$ cat config.mk
export PLATFORM = asap7
export DESIGN_NAME = psc_sequencer_flat
export DESIGN_NICKNAME = d
export VERILOG_FILES = /design/src/rtl/psc_sequencer_if.sv /design/src/rtl/psc_sequencer.sv /design/src/flat_wrapper.sv
export SDC_FILE = /design/constraint.sdc
export NUM_CORES = 1
export LEC_CHECK = 0
export ABC_AREA = 0
export BUFFER_PORTS_ARGS = -buffer_cell BUFx2_ASAP7_75t_R
export CAP_MARGIN = 0
export CELL_PAD_IN_SITES_DETAIL_PLACEMENT = 1
export CELL_PAD_IN_SITES_GLOBAL_PLACEMENT = 2
export CORE_MARGIN = 1
export CORE_UTILIZATION = 17
export CORNER = BC
export DETAILED_ROUTE_END_ITERATION = 12
export PLACE_DENSITY = 0.81
export SLEW_MARGIN = 20
export SYNTH_ARGS = -nofsm -noshare
export SYNTH_HDL_FRONTEND = slang
export SYNTH_SLANG_ARGS = --single-unit
$ cat constraint.sdc
# times in ps, capacitances in fF
create_clock -name clk -period 172 [get_ports clk]
set_input_delay 0 -clock clk [delete_from_list [all_inputs] [get_ports clk]]
set_output_delay 0 -clock clk [all_outputs]
set_load 1 [all_outputs]
$ cat src/rtl/psc_sequencer_if.sv
// Word-in / byte-sequencing bundle between an upstream word source and psc_sequencer.
// master drives words and abort; slave (the sequencer) drives converter control and byte markers.
interface psc_sequencer_if;
  logic        abort;
  logic        word_valid;
  logic [31:0] word_in;
  logic        word_ready;
  logic        psc_load;
  logic [31:0] psc_word;
  logic        byte_valid;
  logic [1:0]  byte_idx;
  logic        byte_first;
  logic        byte_last;
  logic        busy;

  modport master (
    output abort, word_valid, word_in,
    input  word_ready, psc_load, psc_word, byte_valid, byte_idx, byte_first, byte_last, busy
  );

  modport slave (
    input  abort, word_valid, word_in,
    output word_ready, psc_load, psc_word, byte_valid, byte_idx, byte_first, byte_last, busy
  );
endinterface

$ cat src/rtl/psc_sequencer.sv
// Sequences a parallel-to-serial converter: loads one 32-bit word, then shifts three more bytes out MSB-first.
// One word per 4 cycles; word_ready only in IDLE, so upstream stalls during SHIFT; abort/rst drop pending bytes.
module psc_sequencer #(
  parameter int unsigned WORDS_PER_BLOCK = 4
) (
  input  logic      clk,
  input  logic      rst,
  psc_sequencer_if.slave seq
);

  localparam int unsigned WW = (WORDS_PER_BLOCK > 1) ? $clog2(WORDS_PER_BLOCK) : 1;
  localparam logic [WW-1:0] WLAST = WW'(WORDS_PER_BLOCK - 1);

  localparam logic [0:0] IDLE  = 1'b0;
  localparam logic [0:0] SHIFT = 1'b1;

  logic [0:0]    state_q, state_d;
  logic [1:0]    cnt_q, cnt_d;
  logic [WW-1:0] wcnt_q, wcnt_d;

  logic        live;
  logic        accept;
  logic        shifting;
  logic        word_ready;
  logic        byte_valid;
  logic [1:0]  byte_idx;

  // Outputs are masked by rst/abort in the same cycle, not just after the clock edge.
  always_comb begin
    live       = ~rst & ~seq.abort;
    word_ready = live & (state_q == IDLE);
    accept     = word_ready & seq.word_valid;
    shifting   = live & (state_q == SHIFT);
    byte_valid = accept | shifting;
    byte_idx   = shifting ? cnt_q : 2'd0;
  end

  assign seq.word_ready = word_ready;
  assign seq.psc_load   = accept;
  assign seq.psc_word   = accept ? seq.word_in : 32'd0;
  assign seq.byte_valid = byte_valid;
  assign seq.byte_idx   = byte_idx;
  assign seq.byte_first = byte_valid & (byte_idx == 2'd0) & (wcnt_q == '0);
  assign seq.byte_last  = byte_valid & (byte_idx == 2'd3) & (wcnt_q == WLAST);
  assign seq.busy       = ~rst & (state_q == SHIFT);

  always_comb begin
    state_d = state_q;
    cnt_d   = cnt_q;
    wcnt_d  = wcnt_q;
    if (seq.abort) begin
      state_d = IDLE;
      cnt_d   = 2'd0;
      wcnt_d  = '0;
    end else if (accept) begin
      state_d = SHIFT;
      cnt_d   = 2'd1;
    end else if (state_q == SHIFT) begin
      cnt_d = cnt_q + 2'd1;
      if (cnt_q == 2'd3) begin
        state_d = IDLE;
        // wcnt holds across IDLE gaps so a block may be delivered in pieces.
        wcnt_d  = (wcnt_q == WLAST) ? '0 : wcnt_q + WW'(1);
      end
    end
  end

  always_ff @(posedge clk) begin
    if (rst) begin
      state_q <= IDLE;
      cnt_q   <= 2'd0;
      wcnt_q  <= '0;
    end else begin
      state_q <= state_d;
      cnt_q   <= cnt_d;
      wcnt_q  <= wcnt_d;
    end
  end

endmodule

$ cat src/flat_wrapper.sv
// flat-port wrapper written by rule: the top's interface ports become plain ports
module psc_sequencer_flat 
#(
  parameter int unsigned WORDS_PER_BLOCK = 4
)
  (clk, rst, seq_abort, seq_word_valid, seq_word_in, seq_word_ready, seq_psc_load, seq_psc_word, seq_byte_valid, seq_byte_idx, seq_byte_first, seq_byte_last, seq_busy);
  psc_sequencer_if seq_i ();
  input  logic clk;
  input  logic rst;
  input wire logic [$bits(seq_i.abort)-1:0] seq_abort;
  input wire logic [$bits(seq_i.word_valid)-1:0] seq_word_valid;
  input wire logic [$bits(seq_i.word_in)-1:0] seq_word_in;
  output wire logic [$bits(seq_i.word_ready)-1:0] seq_word_ready;
  output wire logic [$bits(seq_i.psc_load)-1:0] seq_psc_load;
  output wire logic [$bits(seq_i.psc_word)-1:0] seq_psc_word;
  output wire logic [$bits(seq_i.byte_valid)-1:0] seq_byte_valid;
  output wire logic [$bits(seq_i.byte_idx)-1:0] seq_byte_idx;
  output wire logic [$bits(seq_i.byte_first)-1:0] seq_byte_first;
  output wire logic [$bits(seq_i.byte_last)-1:0] seq_byte_last;
  output wire logic [$bits(seq_i.busy)-1:0] seq_busy;
  assign seq_i.abort = seq_abort;
  assign seq_i.word_valid = seq_word_valid;
  assign seq_i.word_in = seq_word_in;
  assign seq_word_ready = seq_i.word_ready;
  assign seq_psc_load = seq_i.psc_load;
  assign seq_psc_word = seq_i.psc_word;
  assign seq_byte_valid = seq_i.byte_valid;
  assign seq_byte_idx = seq_i.byte_idx;
  assign seq_byte_first = seq_i.byte_first;
  assign seq_byte_last = seq_i.byte_last;
  assign seq_busy = seq_i.busy;
  psc_sequencer #(.WORDS_PER_BLOCK(WORDS_PER_BLOCK)) u_core (.clk(clk), .rst(rst), .seq(seq_i));
endmodule
$ cat asap7_excerpts/config.mk
# Excerpt of asap7/config.mk
# A value set with ?= is a default, which the design's own settings replace.
export DONT_USE_CELLS          = *x1p*_ASAP7* *xp*_ASAP7*
export DONT_USE_CELLS          += SDF* ICG*
export IO_PLACER_H             ?= M4
export IO_PLACER_V             ?= M5
export MIN_ROUTING_LAYER       ?= M2
export MIN_CLK_ROUTING_LAYER   ?= M4
export MAX_ROUTING_LAYER       ?= M7
$ cat asap7_excerpts/tech.lef
# Excerpt of asap7/lef/asap7_tech_1x_201209.lef
LAYER M2
  TYPE ROUTING ;
  DIRECTION HORIZONTAL ;
  WIDTH 0.018 ;
  PITCH 0.045 0.036 ;
END M2
LAYER M3
  TYPE ROUTING ;
  DIRECTION VERTICAL ;
  PITCH 0.036 ;
  WIDTH 0.018 ;
END M3
LAYER M4
  TYPE ROUTING ;
  DIRECTION HORIZONTAL ;
  PITCH 0.048 ;
  WIDTH 0.024 ;
END M4
LAYER M5
  TYPE ROUTING ;
  DIRECTION VERTICAL ;
  PITCH 0.048 ;
  WIDTH 0.024 ;
END M5
LAYER M6
  TYPE ROUTING ;
  DIRECTION HORIZONTAL ;
  PITCH 0.064 ;
  WIDTH 0.032 ;
END M6
LAYER M7
  TYPE ROUTING ;
  DIRECTION VERTICAL ;
  PITCH 0.064 ;
  WIDTH 0.032 ;
  TYPE ROUTING ;
  DIRECTION VERTICAL ;
END M7
# Excerpt of asap7/lef/asap7sc7p5t_28_R_1x_220121a.lef
SITE asap7sc7p5t
  CLASS CORE ;
  SIZE 0.054 BY 0.270 ;
END asap7sc7p5t
$ cat asap7_excerpts/setRC.tcl
# Excerpt of asap7/setRC.tcl
# kohm/um and fF/um, for estimates until the routed wires are extracted.
set_layer_rc -layer M2 -resistance 4.62311E-02 -capacitance 1.84542E-01
set_layer_rc -layer M3 -resistance 3.63251E-02 -capacitance 1.53955E-01
set_layer_rc -layer M4 -resistance 2.03083E-02 -capacitance 1.89434E-01
set_layer_rc -layer M5 -resistance 1.93005E-02 -capacitance 1.71593E-01
set_layer_rc -layer M6 -resistance 1.18619E-02 -capacitance 1.76146E-01
set_layer_rc -layer M7 -resistance 1.25311E-02 -capacitance 1.47030E-01
set_wire_rc -signal -resistance 3.23151E-02 -capacitance 1.73323E-01
set_wire_rc -clock -resistance 5.13971E-02 -capacitance 1.44549E-01
$ cat asap7_excerpts/cells.lib
/* Parts of the Liberty data used for synthesis and timing (excerpt, values as in the source).
   Cells: for some kinds of gate, the type with the most instances after synthesis of run 1. Some
   cells of the worst setup path after synthesis of run 1 are included. Some of that path's arcs
   have their delay table, in full. The other tables are samples, cut to their first index points.
   All files have the units and conditions of the first. Other cells, attributes and tables are
   omitted. */
/* asap7/lib/NLDM/asap7sc7p5t_INVBUF_RVT_FF_nldm_220122.lib.gz */
library (asap7sc7p5t_INVBUF_RVT_FF_nldm_211120) {
  delay_model : table_lookup;
  capacitive_load_unit (1,ff);
  leakage_power_unit : "1pW";
  time_unit : "1ps";
  voltage_unit : "1V";
  nom_temperature : 0;
  nom_voltage : 0.77;
  operating_conditions (PVT_0P77V_0C) {
    process : 1;
    temperature : 0;
    voltage : 0.77;
  }
  lu_table_template (delay_template_7x7_x1) {
    variable_1 : input_net_transition;
    variable_2 : total_output_net_capacitance;
  }
  cell (BUFx6f_ASAP7_75t_R) {
    area : 0.1458;
    leakage_power () {
      value : 260.93;
    }
    pin (Y) {
      direction : output;
      function : "A";
      max_capacitance : 184.32;
      timing () {
        related_pin : "A";
        timing_sense : positive_unate;
        timing_type : combinational;
        cell_rise (delay_template_7x7_x1) {
          index_1 ("5, 10, 20, 40, 80, 160, 320");
          index_2 ("2.88, 5.76, 11.52, 23.04, 46.08, 92.16, 184.32");
          values ( \
            "11.1796, 12.8783, 15.8158, 21.211, 31.6714, 52.4367, 93.878", \
            "12.7552, 14.4453, 17.3573, 22.7503, 33.1754, 54.0266, 95.4381", \
            "15.2904, 17.0001, 19.9247, 25.3504, 35.7968, 56.5456, 97.9057", \
            "18.7636, 20.5212, 23.5191, 28.9429, 39.4394, 60.216, 101.649", \
            "23.2679, 25.1298, 28.2278, 33.6601, 44.03, 64.9119, 106.453", \
            "28.7549, 30.8306, 34.1025, 39.6278, 50.11, 70.8639, 112.367", \
            "34.8474, 37.2272, 40.9109, 46.8083, 57.3144, 77.7961, 119.399" \
          );
        }
      }
    }
    pin (A) {
      direction : input;
      capacitance : 1.33316;
      rise_capacitance : 1.33316;
      fall_capacitance : 1.32962;
    }
  }
  cell (INVx4_ASAP7_75t_R) {
    area : 0.08748;
    pin (Y) {
      direction : output;
      function : "!A";
      max_capacitance : 184.32;
      timing () {
        related_pin : "A";
        timing_sense : negative_unate;
        timing_type : combinational;
        cell_fall (delay_template_7x7_x1) {
          index_1 ("5, 10, 20, 40, 80, 160, 320");
          index_2 ("2.88, 5.76, 11.52, 23.04, 46.08, 92.16, 184.32");
          values ( \
            "4.56909, 6.31053, 9.6692, 16.4272, 29.8841, 56.7932, 110.66", \
            "5.67323, 7.83062, 11.2904, 18.0819, 31.5197, 58.4424, 112.362", \
            "7.1301, 9.94438, 14.2799, 21.2275, 34.5798, 61.6014, 115.509", \
            "8.92144, 12.7233, 18.5092, 27.2137, 41.056, 68.0348, 121.801", \
            "11.0377, 16.0549, 23.7121, 35.4565, 53.0595, 80.7491, 134.192", \
            "13.2269, 19.9638, 30.1492, 45.7458, 69.2429, 104.854, 160.627", \
            "14.8096, 23.8453, 37.647, 58.6585, 90.0325, 136.844, 208.009" \
          );
        }
      }
    }
    pin (A) {
      direction : input;
      capacitance : 2.5933;
      rise_capacitance : 2.5933;
      fall_capacitance : 2.58961;
    }
  }
}
/* asap7/lib/NLDM/asap7sc7p5t_SIMPLE_RVT_FF_nldm_211120.lib.gz */
library (asap7sc7p5t_SIMPLE_RVT_FF_nldm_250407) {
  lu_table_template (delay_template_7x7) {
    variable_1 : input_net_transition;
    variable_2 : total_output_net_capacitance;
  }
  power_lut_template (power_template_7x7) {
    variable_1 : input_transition_time;
    variable_2 : total_output_net_capacitance;
  }
  cell (AND2x2_ASAP7_75t_R) {
    area : 0.08748;
    cell_leakage_power : 91.3895;
    leakage_power () {
      value : 91.3895;
    }
    pin (Y) {
      direction : output;
      function : "(A * B)";
      max_capacitance : 92.16;
      timing () {
        related_pin : "B";
        timing_sense : positive_unate;
        timing_type : combinational;
        cell_rise (delay_template_7x7) {
          index_1 ("5, 10, 20, 40, 80, 160, 320");
          index_2 ("1.44, 2.88, 5.76, 11.52, 23.04, 46.08, 92.16");
          values ( \
            "14.5526, 17.064, 21.3821, 29.3052, 44.6323, 75.0805, 135.871", \
            "16.0074, 18.5079, 22.8394, 30.7643, 46.0984, 76.553, 137.348", \
            "18.674, 21.1732, 25.5252, 33.439, 48.7714, 79.2408, 140.036", \
            "22.2, 24.7497, 29.1523, 37.1895, 52.5519, 83.0027, 143.811", \
            "26.787, 29.3834, 33.8191, 41.8233, 57.2419, 87.7866, 148.593", \
            "32.2677, 35.0826, 39.6322, 47.6557, 62.9111, 93.4601, 154.605", \
            "38.3376, 41.5458, 46.4652, 54.6509, 69.957, 100.328, 161.188" \
          );
        }
      }
      internal_power () {
        related_pin : "B";
        rise_power (power_template_7x7) {
          index_1 ("5, 10");
          index_2 ("1.44, 2.88");
          values ( \
            "0.577474, 0.596758", \
            "0.568742, 0.585598" \
          );
        }
      }
    }
    pin (A) {
      direction : input;
      capacitance : 0.565527;
      rise_capacitance : 0.565527;
      fall_capacitance : 0.554236;
    }
    pin (B) {
      direction : input;
      capacitance : 0.577011;
      rise_capacitance : 0.576139;
      fall_capacitance : 0.577011;
    }
  }
  cell (NOR2x1_ASAP7_75t_R) {
    area : 0.08748;
    cell_leakage_power : 45.8729;
    leakage_power () {
      value : 45.8729;
    }
    pin (Y) {
      direction : output;
      function : "(!A * !B)";
      max_capacitance : 46.08;
    }
    pin (A) {
      direction : input;
      capacitance : 1.08944;
      rise_capacitance : 1.05275;
      fall_capacitance : 1.08944;
    }
    pin (B) {
      direction : input;
      capacitance : 1.10419;
      rise_capacitance : 1.10419;
      fall_capacitance : 1.10223;
    }
  }
  cell (OR3x1_ASAP7_75t_R) {
    area : 0.08748;
    cell_leakage_power : 72.8067;
    leakage_power () {
      value : 72.8067;
    }
    pin (Y) {
      direction : output;
      function : "(A) + (B) + (C)";
      max_capacitance : 46.08;
    }
    pin (A) {
      direction : input;
      capacitance : 0.653695;
      rise_capacitance : 0.653695;
      fall_capacitance : 0.652467;
    }
    pin (B) {
      direction : input;
      capacitance : 0.613187;
      rise_capacitance : 0.60146;
      fall_capacitance : 0.613187;
    }
    pin (C) {
      direction : input;
      capacitance : 0.646268;
      rise_capacitance : 0.633163;
      fall_capacitance : 0.646268;
    }
  }
}
/* asap7/lib/NLDM/asap7sc7p5t_SEQ_RVT_FF_nldm_220123.lib */
library (asap7sc7p5t_SEQ_RVT_FF_nldm_220123) {
  cell (DFFHQNx1_ASAP7_75t_R) {
    area : 0.2916;
    leakage_power () {
      value : 150.698;
    }
    pin (QN) {
      direction : output;
      function : "IQN";
      max_capacitance : 46.08;
    }
    pin (CLK) {
      direction : input;
      capacitance : 0.52201;
      rise_capacitance : 0.517449;
      fall_capacitance : 0.52201;
    }
    pin (D) {
      direction : input;
      capacitance : 0.62135;
      rise_capacitance : 0.62135;
      fall_capacitance : 0.619256;
    }
    ff (IQN,IQNN) {
      clocked_on : "CLK";
      next_state : "!D";
    }
  }
}
# Use of the excerpt's cells after synthesis of run 1
# synth_cell_usage
cell_type	n	area_um2
AND2x2	25	2.187
DFFHQNx1	5	1.458
NOR2x1	5	0.437
BUFx6f	3	0.437
OR3x1	3	0.262
INVx4	2	0.175
types not in the excerpt (14)	28	3.295
total	71	8.252

# Worst setup path after synthesis of run 1, arc by arc
# No wires, ideal clock.
# synth_launch
path_type	reg-to-output
launch_clock_arrival_ps	0.0
# synth_arcs
cell_type	arc	edge_in_out	input_transition_ps	output_load_fF	cell_delay_ps
DFFHQNx1	CLK to QN	rise to rise	0.0	1.33	35.1
BUFx6f	A to Y	rise to rise	16.7	7.90	17.2
INVx4	A to Y	rise to fall	11.5	1.97	5.2
OR4x2	A to Y	fall to fall	5.6	5.62	36.3
INVx4	A to Y	fall to rise	23.0	7.53	13.4
BUFx6f	A to Y	rise to rise	16.8	5.76	16.2
AND2x2	B to Y	rise to rise	9.4	1.00	15.1
# synth_path_end
arrival_time_ps	138.4
t_required_ps	172.0
slack_ps	33.6

==> reports/qor.txt, run 1 <==
Clock skew = 0.847 ps
Ys async rst share = 0%
DRT Pass-1 Iters = 2
Final net count = 191
Synthesis-to-layout area growth = 95.4%
Critical Path Source Type = flop
Crit path required time = 172 ps
Most Crowded Layer GR = M2
GRT overflow = 0
Leading area contributor after synthesis = AND2x2
Reg clk slew, reported paths = 9 ps
Final core utilization = 34.6%
Synth Area per Inst = 0.116 um^2
Worst Hold Slack = 3.57 ps
Type of the tightest min-delay check = input pin to flop
Placement Rows = 25
Area of the die = 80.4 um^2
CTS max path bufs = 2
Final worst path period share = 98.5%
CP endpoint kind = primary output
PnR worst setup slack = 2.63 ps
CP max FO = 8
Starting Density = 17.7%
Layout cell share with drive strength beyond 1 = 84.4%
Die Y = 8.97 um
Endpoints failing setup = 0
CTS tree = done
Ports = 76
Syn nets = 107
Final GP Congestion = 0.509
Most frequent cell after synthesis = AND2x2
Synth top cells by count = 25 x AND2x2, 9 x AND2x4, 5 x DFFHQNx1, 5 x NOR2x1
Mapped Area = 8.25 um^2
Top post-synthesis cells by area = AND2x2 27%, DFFHQNx1 18%, AND2x4 16%
Count of pins over their slew limit = 0
Num CTS Buffers = 3
Clk sink count = 5
Root Driver = BUFx2
Seq cells post-synth = 5
Yosys warns = 1
Core area = 46.7 um^2
Largest net degree at the start of global routing = 18
Power Density = 9910 mW/mm^2
Grt M2 use = 9.53%
Slew HR = 90.5%
Unrepaired setup endpoints after global routing = yes
Vias = 961
Die Wd = 8.97 um
Global-route wire length before repair = 478 um
Number of max-cap violations = 0
Fin crit period = 169 ps
Leak pwr = 12.2 nW
Placed instance count = 194
DR WL/cell = 1.64 um
H-tree levels = 1
Post-Place Setup Slack = 13.3 ps
Final ANT Viol Nets = 0
Routed WL = 335 um
Max VDD drop = 1.70 mV
Arr. time, crit path = 169 ps
DRC viols = 0
Status = finished, final reports clean
Routing usage on M3 = 8.80%
Input/output buffers = 75
GRT Overall Usage = 4.85%
Vias in the first global route = 919
DP HPWL = 281 um
Fin. Hold Viols = 0
Fmax = 5900 MHz
Global routing usage on M4 = 3.15%
Final Non-Filler Cells = 204
Via density = 4.71
Worst-Skew Late Latency = 26 ps
Hold buffer count at cts = 0
PnR Total Power = 160 uW
Synth unique cells = 20
Initial detailed-routing violation count = 5
Diodes inserted = 0
Top-area cell type share of the netlist area = 26.5%
Synthesized instance count = 71
Prevailing post-synth register cell = DFFHQNx1
Register area share after synthesis = 17.7%
Worst-Margin Slew = 30.4 ps
WS Path Type = flop to primary output
-- report_power, final --
group          switching [mW]  internal [mW]  total, mW
logic                  0.0256         0.0398     0.0655
clock network          0.0174         0.0304     0.0478
registers            0.000980         0.0456     0.0465
-- per-layer routing --
metal  wire length [um]  vias to the layer above
M1                    -                      388
M2                  109                      455
M3                  135                       87
M4                   63                       31
M5                   25                        0
M6                    0                        0
M7                    0                        -
-- cell usage in the layout, fill, tap and decap left out, types with 2 or more instances in the layout --
master and instances:
BUFx2 71, AND2x2 25, AND2x4 9, BUFx6f 8, BUFx3 7, NOR2x1 5, DFFHQNx1 5, INVx4 3
INVx1 3, OR3x1 3, NAND2x1 2, OA211x2 2, OAI21x1 2
-- state kept, by name, indices dropped and copies added, names as in the netlist --
signal and cells:
u_core.cnt_q 2, u_core.wcnt_q 2, u_core.state_q 1
-- path summary, 6_finish.rpt --
path	depth (start not counted)	to	slack, ps	startpoint
min	3	u_core.wcnt_q[0]	4	seq_abort
max reg2reg	5	u_core.wcnt_q[1]	13	u_core.state_q
min reg2reg	2	u_core.wcnt_q[0]	49	u_core.wcnt_q[0]
max	6	seq_psc_word[10]	3	u_core.state_q
-- critical path, stage by stage (launching register included) --
cell and delay [ps]:
DFFHQNx1 45, INVx4 7, OR4x2 29, BUFx6f 19, INVx4 13, AND2x4 17
BUFx6f 11
-- per-stage QoR --
| step | cell area, um^2 | TNS [ps] |
|---|---|---|
| detailed placement | 14.7 | 0 |
| finish | 16.1 | 0 |
| CTS | 15.7 | -58.4 |
| floorplan | 8.25 | 0 |
| global route | 16.1 | -58.5 |
| global placement | 14.7 | 0 |
-- repair_timing --
action                                  CTS  global route
endpoints found under the setup margin   33            35
resized for setup                        18             2
pin swaps                                 2             1
setup buffers                             1             2
cloned                                    1             2
-- cell families (layout without fill, tap and decap cells) --
group,count (synthesis),after routing,share of synthesized area [%]
flops,5,5,17.7
xor+xnor,1,1,1.94
simple gates,50,50,60.8
buf+inv,11,94,14.0
compound gates,4,4,5.65
-- final cells by class --
class / instances / area [um^2]
clock buffer: 4 / 0.292
fill: 313 / 30.5
inverter: 5 / 0.335
multi-input combinational: 55 / 5.64
sequential: 5 / 1.46
tap: 50 / 1.46
timing repair buffer: 82 / 6.66
timing repair inverter: 3 / 0.277
No activity file was read; power rests on OpenSTA's default activity.
==> run 2, diff against run 1 <==
--- a/config.mk
+++ b/config.mk
@@ -8,10 +8,8 @@
 export ABC_AREA = 0
 export BUFFER_PORTS_ARGS = -buffer_cell BUFx2_ASAP7_75t_R
 export CAP_MARGIN = 0
-export CELL_PAD_IN_SITES_DETAIL_PLACEMENT = 1
-export CELL_PAD_IN_SITES_GLOBAL_PLACEMENT = 2
 export CORE_MARGIN = 1
-export CORE_UTILIZATION = 17
+export CORE_UTILIZATION = 35
 export CORNER = BC
 export DETAILED_ROUTE_END_ITERATION = 12
 export PLACE_DENSITY = 0.81
==> reports/qor.txt, run 2 (same netlist as run 1, synthesis figures left out) <==
Status = finished, final reports clean
Worst Hold Slack = 2.59 ps
Area of the die = 47.0 um^2
Worst-Skew Late Latency = 26 ps
Final net count = 197
DRC viols = 0
Final GP Congestion = 0.495
CTS tree = done
GRT overflow = 0
Most common cell after layout, fill and taps aside = BUFx2
Largest net degree at the start of global routing = 10
Clock skew = 0.967 ps
DRT Pass-1 Iters = 2
CTS max path bufs = 2
Core area = 22.1 um^2
Placed instance count = 178
Worst-Margin Slew = 30.5 ps
Final worst path period share = 98.5%
Count of pins over their slew limit = 0
Critical Path Source Type = flop
Number of max-cap violations = 0
Synthesis-to-layout area growth = 96.1%
Post-Place Setup Slack = 15.3 ps
CP max FO = 9
Die Wd = 6.86 um
Vias in the first global route = 972
Power Density = 10200 mW/mm^2
Routed WL = 311 um
Unrepaired setup endpoints after global routing = yes
Max VDD drop = 2.48 mV
Root Driver = BUFx2
GRT Overall Usage = 7.61%
Clk sink count = 5
DP HPWL = 242 um
PnR worst setup slack = 2.61 ps
Reg clk slew, reported paths = 9 ps
Hold buffer count at cts = 0
Final ANT Viol Nets = 0
Input/output buffers = 75
Most frequent cells in the layout = 71 x BUFx2, 25 x AND2x2, 14 x BUFx3
Diodes inserted = 0
Initial detailed-routing violation count = 16
DR WL/cell = 1.60 um
Setup TNS = 0 ps
Die Y = 6.86 um
Fin crit period = 169 ps
Worst Hold Depth = 3
Ports = 76
Starting Density = 37.4%
Vias = 1013
Num CTS Buffers = 3
Endpoints failing setup = 0
CP endpoint kind = primary output
Arr. time, crit path = 169 ps
Fmax = 5900 MHz
Slew HR = 90.5%
Reg2reg setup slack = 3 ps
Reg2Reg Depth = 6
Via density = 5.22
Layout cell share with drive strength beyond 1 = 85.0%
H-tree levels = 1
Top flop regs = u_core.cnt_q x2, u_core.wcnt_q x2, u_core.state_q x1
WS Path Type = flop to primary output
Final Non-Filler Cells = 194
Global-route wire length before repair = 463 um
Leak pwr = 12.9 nW
Placement Rows = 17
Crit path required time = 172 ps
Type of the tightest min-delay check = input pin to flop
Fin. Hold Viols = 0
## run 2: cell count changes in the layout (fill, tap and decap cells not counted)
cell	before	now
INVx4	3	1
BUFx6f	8	7
INVx6	1	3
BUFx3	7	14
## run 2: path summary, 6_finish.rpt
path,startpoint,to
worst min register to register,u_core.wcnt_q[0],u_core.wcnt_q[0]
worst min-delay path,seq_abort,u_core.wcnt_q[0]
worst max register to register,u_core.state_q,u_core.wcnt_q[1]
worst max-delay path,u_core.state_q,seq_psc_word[0]
## run 2: repair_timing
action                                  4_1_cts  5_1_grt
setup buffers                                 4        5
hold endpoints to repair                      0        0
gates resized for setup                       5       19
pin swaps                                     1       10
endpoints found under the setup margin       33       35
cloned                                        3        0
## run 2: layout make-up
cell class	instances	area (um^2)
Fill cell	113	5.88
Timing Repair Buffer	88	7.13
Tap cell	34	0.991
Sequential cell	5	1.46
Inverter	5	0.335
Timing Repair inverter	3	0.335
Clock buffer	4	0.292
Multi-Input combinational cell	55	5.64
## run 2: critical path: stages, from the launching register on
cell	delay [ps]
DFFHQNx1	46
INVx4	6
OR4x2	32
BUFx6f	19
INVx6	9
AND2x2	15
BUFx2	13
## run 2: metrics by stage
step | total power [mW] | cell area, um^2 | util, %
floorplan | 0.0773 | 8.25 | -
global placement | 0.105 | 14.2 | 64.4
detailed placement | 0.105 | 14.2 | 64.4
CTS | 0.159 | 15.2 | 69.0
global route | 0.170 | 16.2 | 73.4
finish | 0.165 | 16.2 | 73.4
## run 2: metal layers
layer  routed length, um  track usage [%]  vias to the layer above
M5                    20             3.33                        0
M6                     0                0                        0
M1                     -                -                      400
M4                    54             5.23                       30
M7                     0                0                        -
M2                   106             15.1                      487
M3                   130             13.9                       96
## run 2: power breakdown
part           switching (mW)  internal (mW)
logic                  0.0266         0.0432
clock network          0.0185         0.0305
registers             0.00101         0.0455
==> run 3, diff against run 2 <==
--- a/config.mk
+++ b/config.mk
@@ -5,13 +5,15 @@
 export SDC_FILE = /design/constraint.sdc
 export NUM_CORES = 1
 export LEC_CHECK = 0
-export ABC_AREA = 0
+export ABC_AREA = 1
 export BUFFER_PORTS_ARGS = -buffer_cell BUFx2_ASAP7_75t_R
 export CAP_MARGIN = 0
 export CORE_MARGIN = 1
-export CORE_UTILIZATION = 35
+export CORE_UTILIZATION = 39
 export CORNER = BC
 export DETAILED_ROUTE_END_ITERATION = 12
+export GPL_ROUTABILITY_DRIVEN = 0
+export MAX_ROUTING_LAYER = M5
 export PLACE_DENSITY = 0.81
 export SLEW_MARGIN = 20
 export SYNTH_ARGS = -nofsm -noshare
==> reports/qor.txt, run 3 <==
Synth unique cells = 18
Via density = 5.79
Clock skew = 0.894 ps
Number of max-cap violations = 0
Placed instance count = 196
Initial detailed-routing violation count = 22
Mapped Area = 10.6 um^2
Arr. time, crit path = 152 ps
PnR worst setup slack = 20.0 ps
Area of the die = 52.1 um^2
Root Driver = BUFx2
GRT overflow = 0
Starting Density = 40.0%
Yosys warns = 1
Fmax = 6580 MHz
Top-area cell type share of the netlist area = 35.1%
Unrepaired setup endpoints after global routing = no
Ys async rst share = 0%
Clk sink count = 5
Largest net degree at the start of global routing = 35
Post-Place Setup Slack = 48.8 ps
Routed WL = 305 um
DRT Pass-1 Iters = 2
Endpoints failing setup = 0
DR WL/cell = 1.53 um
Final ANT Viol Nets = 0
Placement Rows = 19
Register area share after synthesis = 13.7%
Count of pins over their slew limit = 0
Critical Path Source Type = flop
CTS tree = done
Most frequent cells in the layout = 79 x BUFx2, 32 x AND4x2, 10 x INVx1
Most common cell after layout, fill and taps aside = BUFx2
Top post-synthesis cells by area = AND4x2 35%, DFFHQNx1 14%, BUFx6f 5.5%
Type of the tightest min-delay check = input pin to flop
Reg2reg setup slack = 55 ps
Most frequent cell after synthesis = AND4x2
M4 WL post-DR = 46 um
Diodes inserted = 0
Vias in the first global route = 1181
Synthesis-to-layout area growth = 54.6%
H-tree levels = 1
Leading area contributor after synthesis = AND4x2
Die Wd = 7.22 um
Worst-Skew Late Latency = 26 ps
Setup TNS = 0 ps
WS Path Type = flop to primary output
Fin crit period = 152 ps
CTS max path bufs = 2
Seq cells post-synth = 5
DRC viols = 0
Vias = 1158
Post-CTS Setup Inserts = 0
Input/output buffers = 75
Num CTS Buffers = 3
DR WL M3 = 114 um
CP endpoint kind = primary output
Synth top cells by count = 32 x AND4x2, 10 x INVx1, 7 x BUFx2, 6 x NAND2x1, 5 x DFFHQNx1
GRT Overall Usage = 9.55%
Layout cell share with drive strength beyond 1 = 73.5%
Global-route wire length before repair = 486 um
CP peak stage delay = 41 ps
Crit path buf inv count = 2
Synth Area per Inst = 0.113 um^2
Slowest-stage cell, CP = DFFHQNx1
Max VDD drop = 4.81 mV
Fin. Hold Viols = 0
M2 wire length = 117 um
Final worst path period share = 88.3%
Leak pwr = 10.4 nW
Reg clk slew, reported paths = 9 ps
CP cell instances = BUFx3, NOR3x1, NAND2x1, AOI21x1, BUFx2
CP delay by family, top = buffers and inverters
Prevailing post-synth register cell = DFFHQNx1
Die Y = 7.22 um
CP max FO = 19
Ports = 76
Top flop regs = u_core.cnt_q x2, u_core.wcnt_q x2, u_core.state_q x1
Worst-Margin Slew = 82.2 ps
Final net count = 199
Synthesized instance count = 94
Slew HR = 74.3%
Core area = 26.6 um^2
Crit path required time = 172 ps
Post-cts resize count = 0
Syn nets = 130
Hold buffer count at cts = 0
DP HPWL = 261 um
Power Density = 10200 mW/mm^2
Final Non-Filler Cells = 200
Status = finished, final reports clean
==> run 3: cell count changes in the layout (fill, tap and decap cells not counted), moves of 7 or more <==
cell and change:
INVx1 +7, BUFx2 +8, BUFx3 -12, AND2x4 -9, AND4x2 +31, AND2x2 -23
==> run 3: metrics by stage <==
| step | power (mW) | hold WS (ps) | instance area [um^2] | utilization (%) |
|---|---|---|---|---|
| 3_3_place_gp | 0.118 | 32.8 | 16.1 | 60.7 |
| 6_report | 0.167 | 4.28 | 16.4 | 61.8 |
| 5_1_grt | 0.173 | 4.82 | 16.4 | 61.8 |
| 2_1_floorplan | 0.0941 | 5.08 | 10.6 | - |
| 3_5_place_dp | 0.119 | 33.4 | 16.1 | 60.7 |
| 4_1_cts | 0.168 | 4.43 | 16.4 | 61.8 |
==> run 3: worst paths after layout <==
path               startpoint                to  cells after the start
max            u_core.state_q    seq_byte_first                      5
min                 seq_abort    u_core.state_q                      4
max reg2reg   u_core.cnt_q[1]  u_core.wcnt_q[1]                      4
min reg2reg  u_core.wcnt_q[1]  u_core.wcnt_q[1]                      3
==> run 3: cell type report <==
cell class / instances / area (um^2)
inverter: 10 / 0.437
sequential: 5 / 1.46
multi-input combinational: 65 / 7.35
clock buffer: 4 / 0.292
tap: 38 / 1.11
fill: 170 / 10.2
timing repair buffer: 78 / 5.79
==> run 3: logic make-up after synthesis <==
family	synth area share (%)
and+or+nand+nor	55.7
AOI/OAI and AO/OA	10.4
buffers and inverters	17.1
DFF	13.7
xor gates and xnor gates	3.02
==> run 3: per-layer routing <==
layer | global-route usage [%] | vias up | part of all wire [%]
M1 | - | 475 | -
M2 | 15.6 | 550 | 38
M3 | 10.9 | 103 | 37
M4 | 5.98 | 30 | 15
M5 | 4.44 | 0 | 8.5
M6 | - | 0 | 0
M7 | - | - | 0
==> run 3: power by group <==
part / leakage [nW] / internal [mW] / switching (mW) / total, mW
sequential: 0.819 / 0.0454 / 0.00159 / 0.0470
clock: 0.174 / 0.0305 / 0.0192 / 0.0497
combinational: 9.42 / 0.0362 / 0.0342 / 0.0704
==> run 3: worst reg2reg max path, stage by stage, from the launching register on <==
cell	delay (ps)
DFFHQNx1	51
INVx1	20
NAND2x1	17
OAI21x1	10
AOI21x1	9
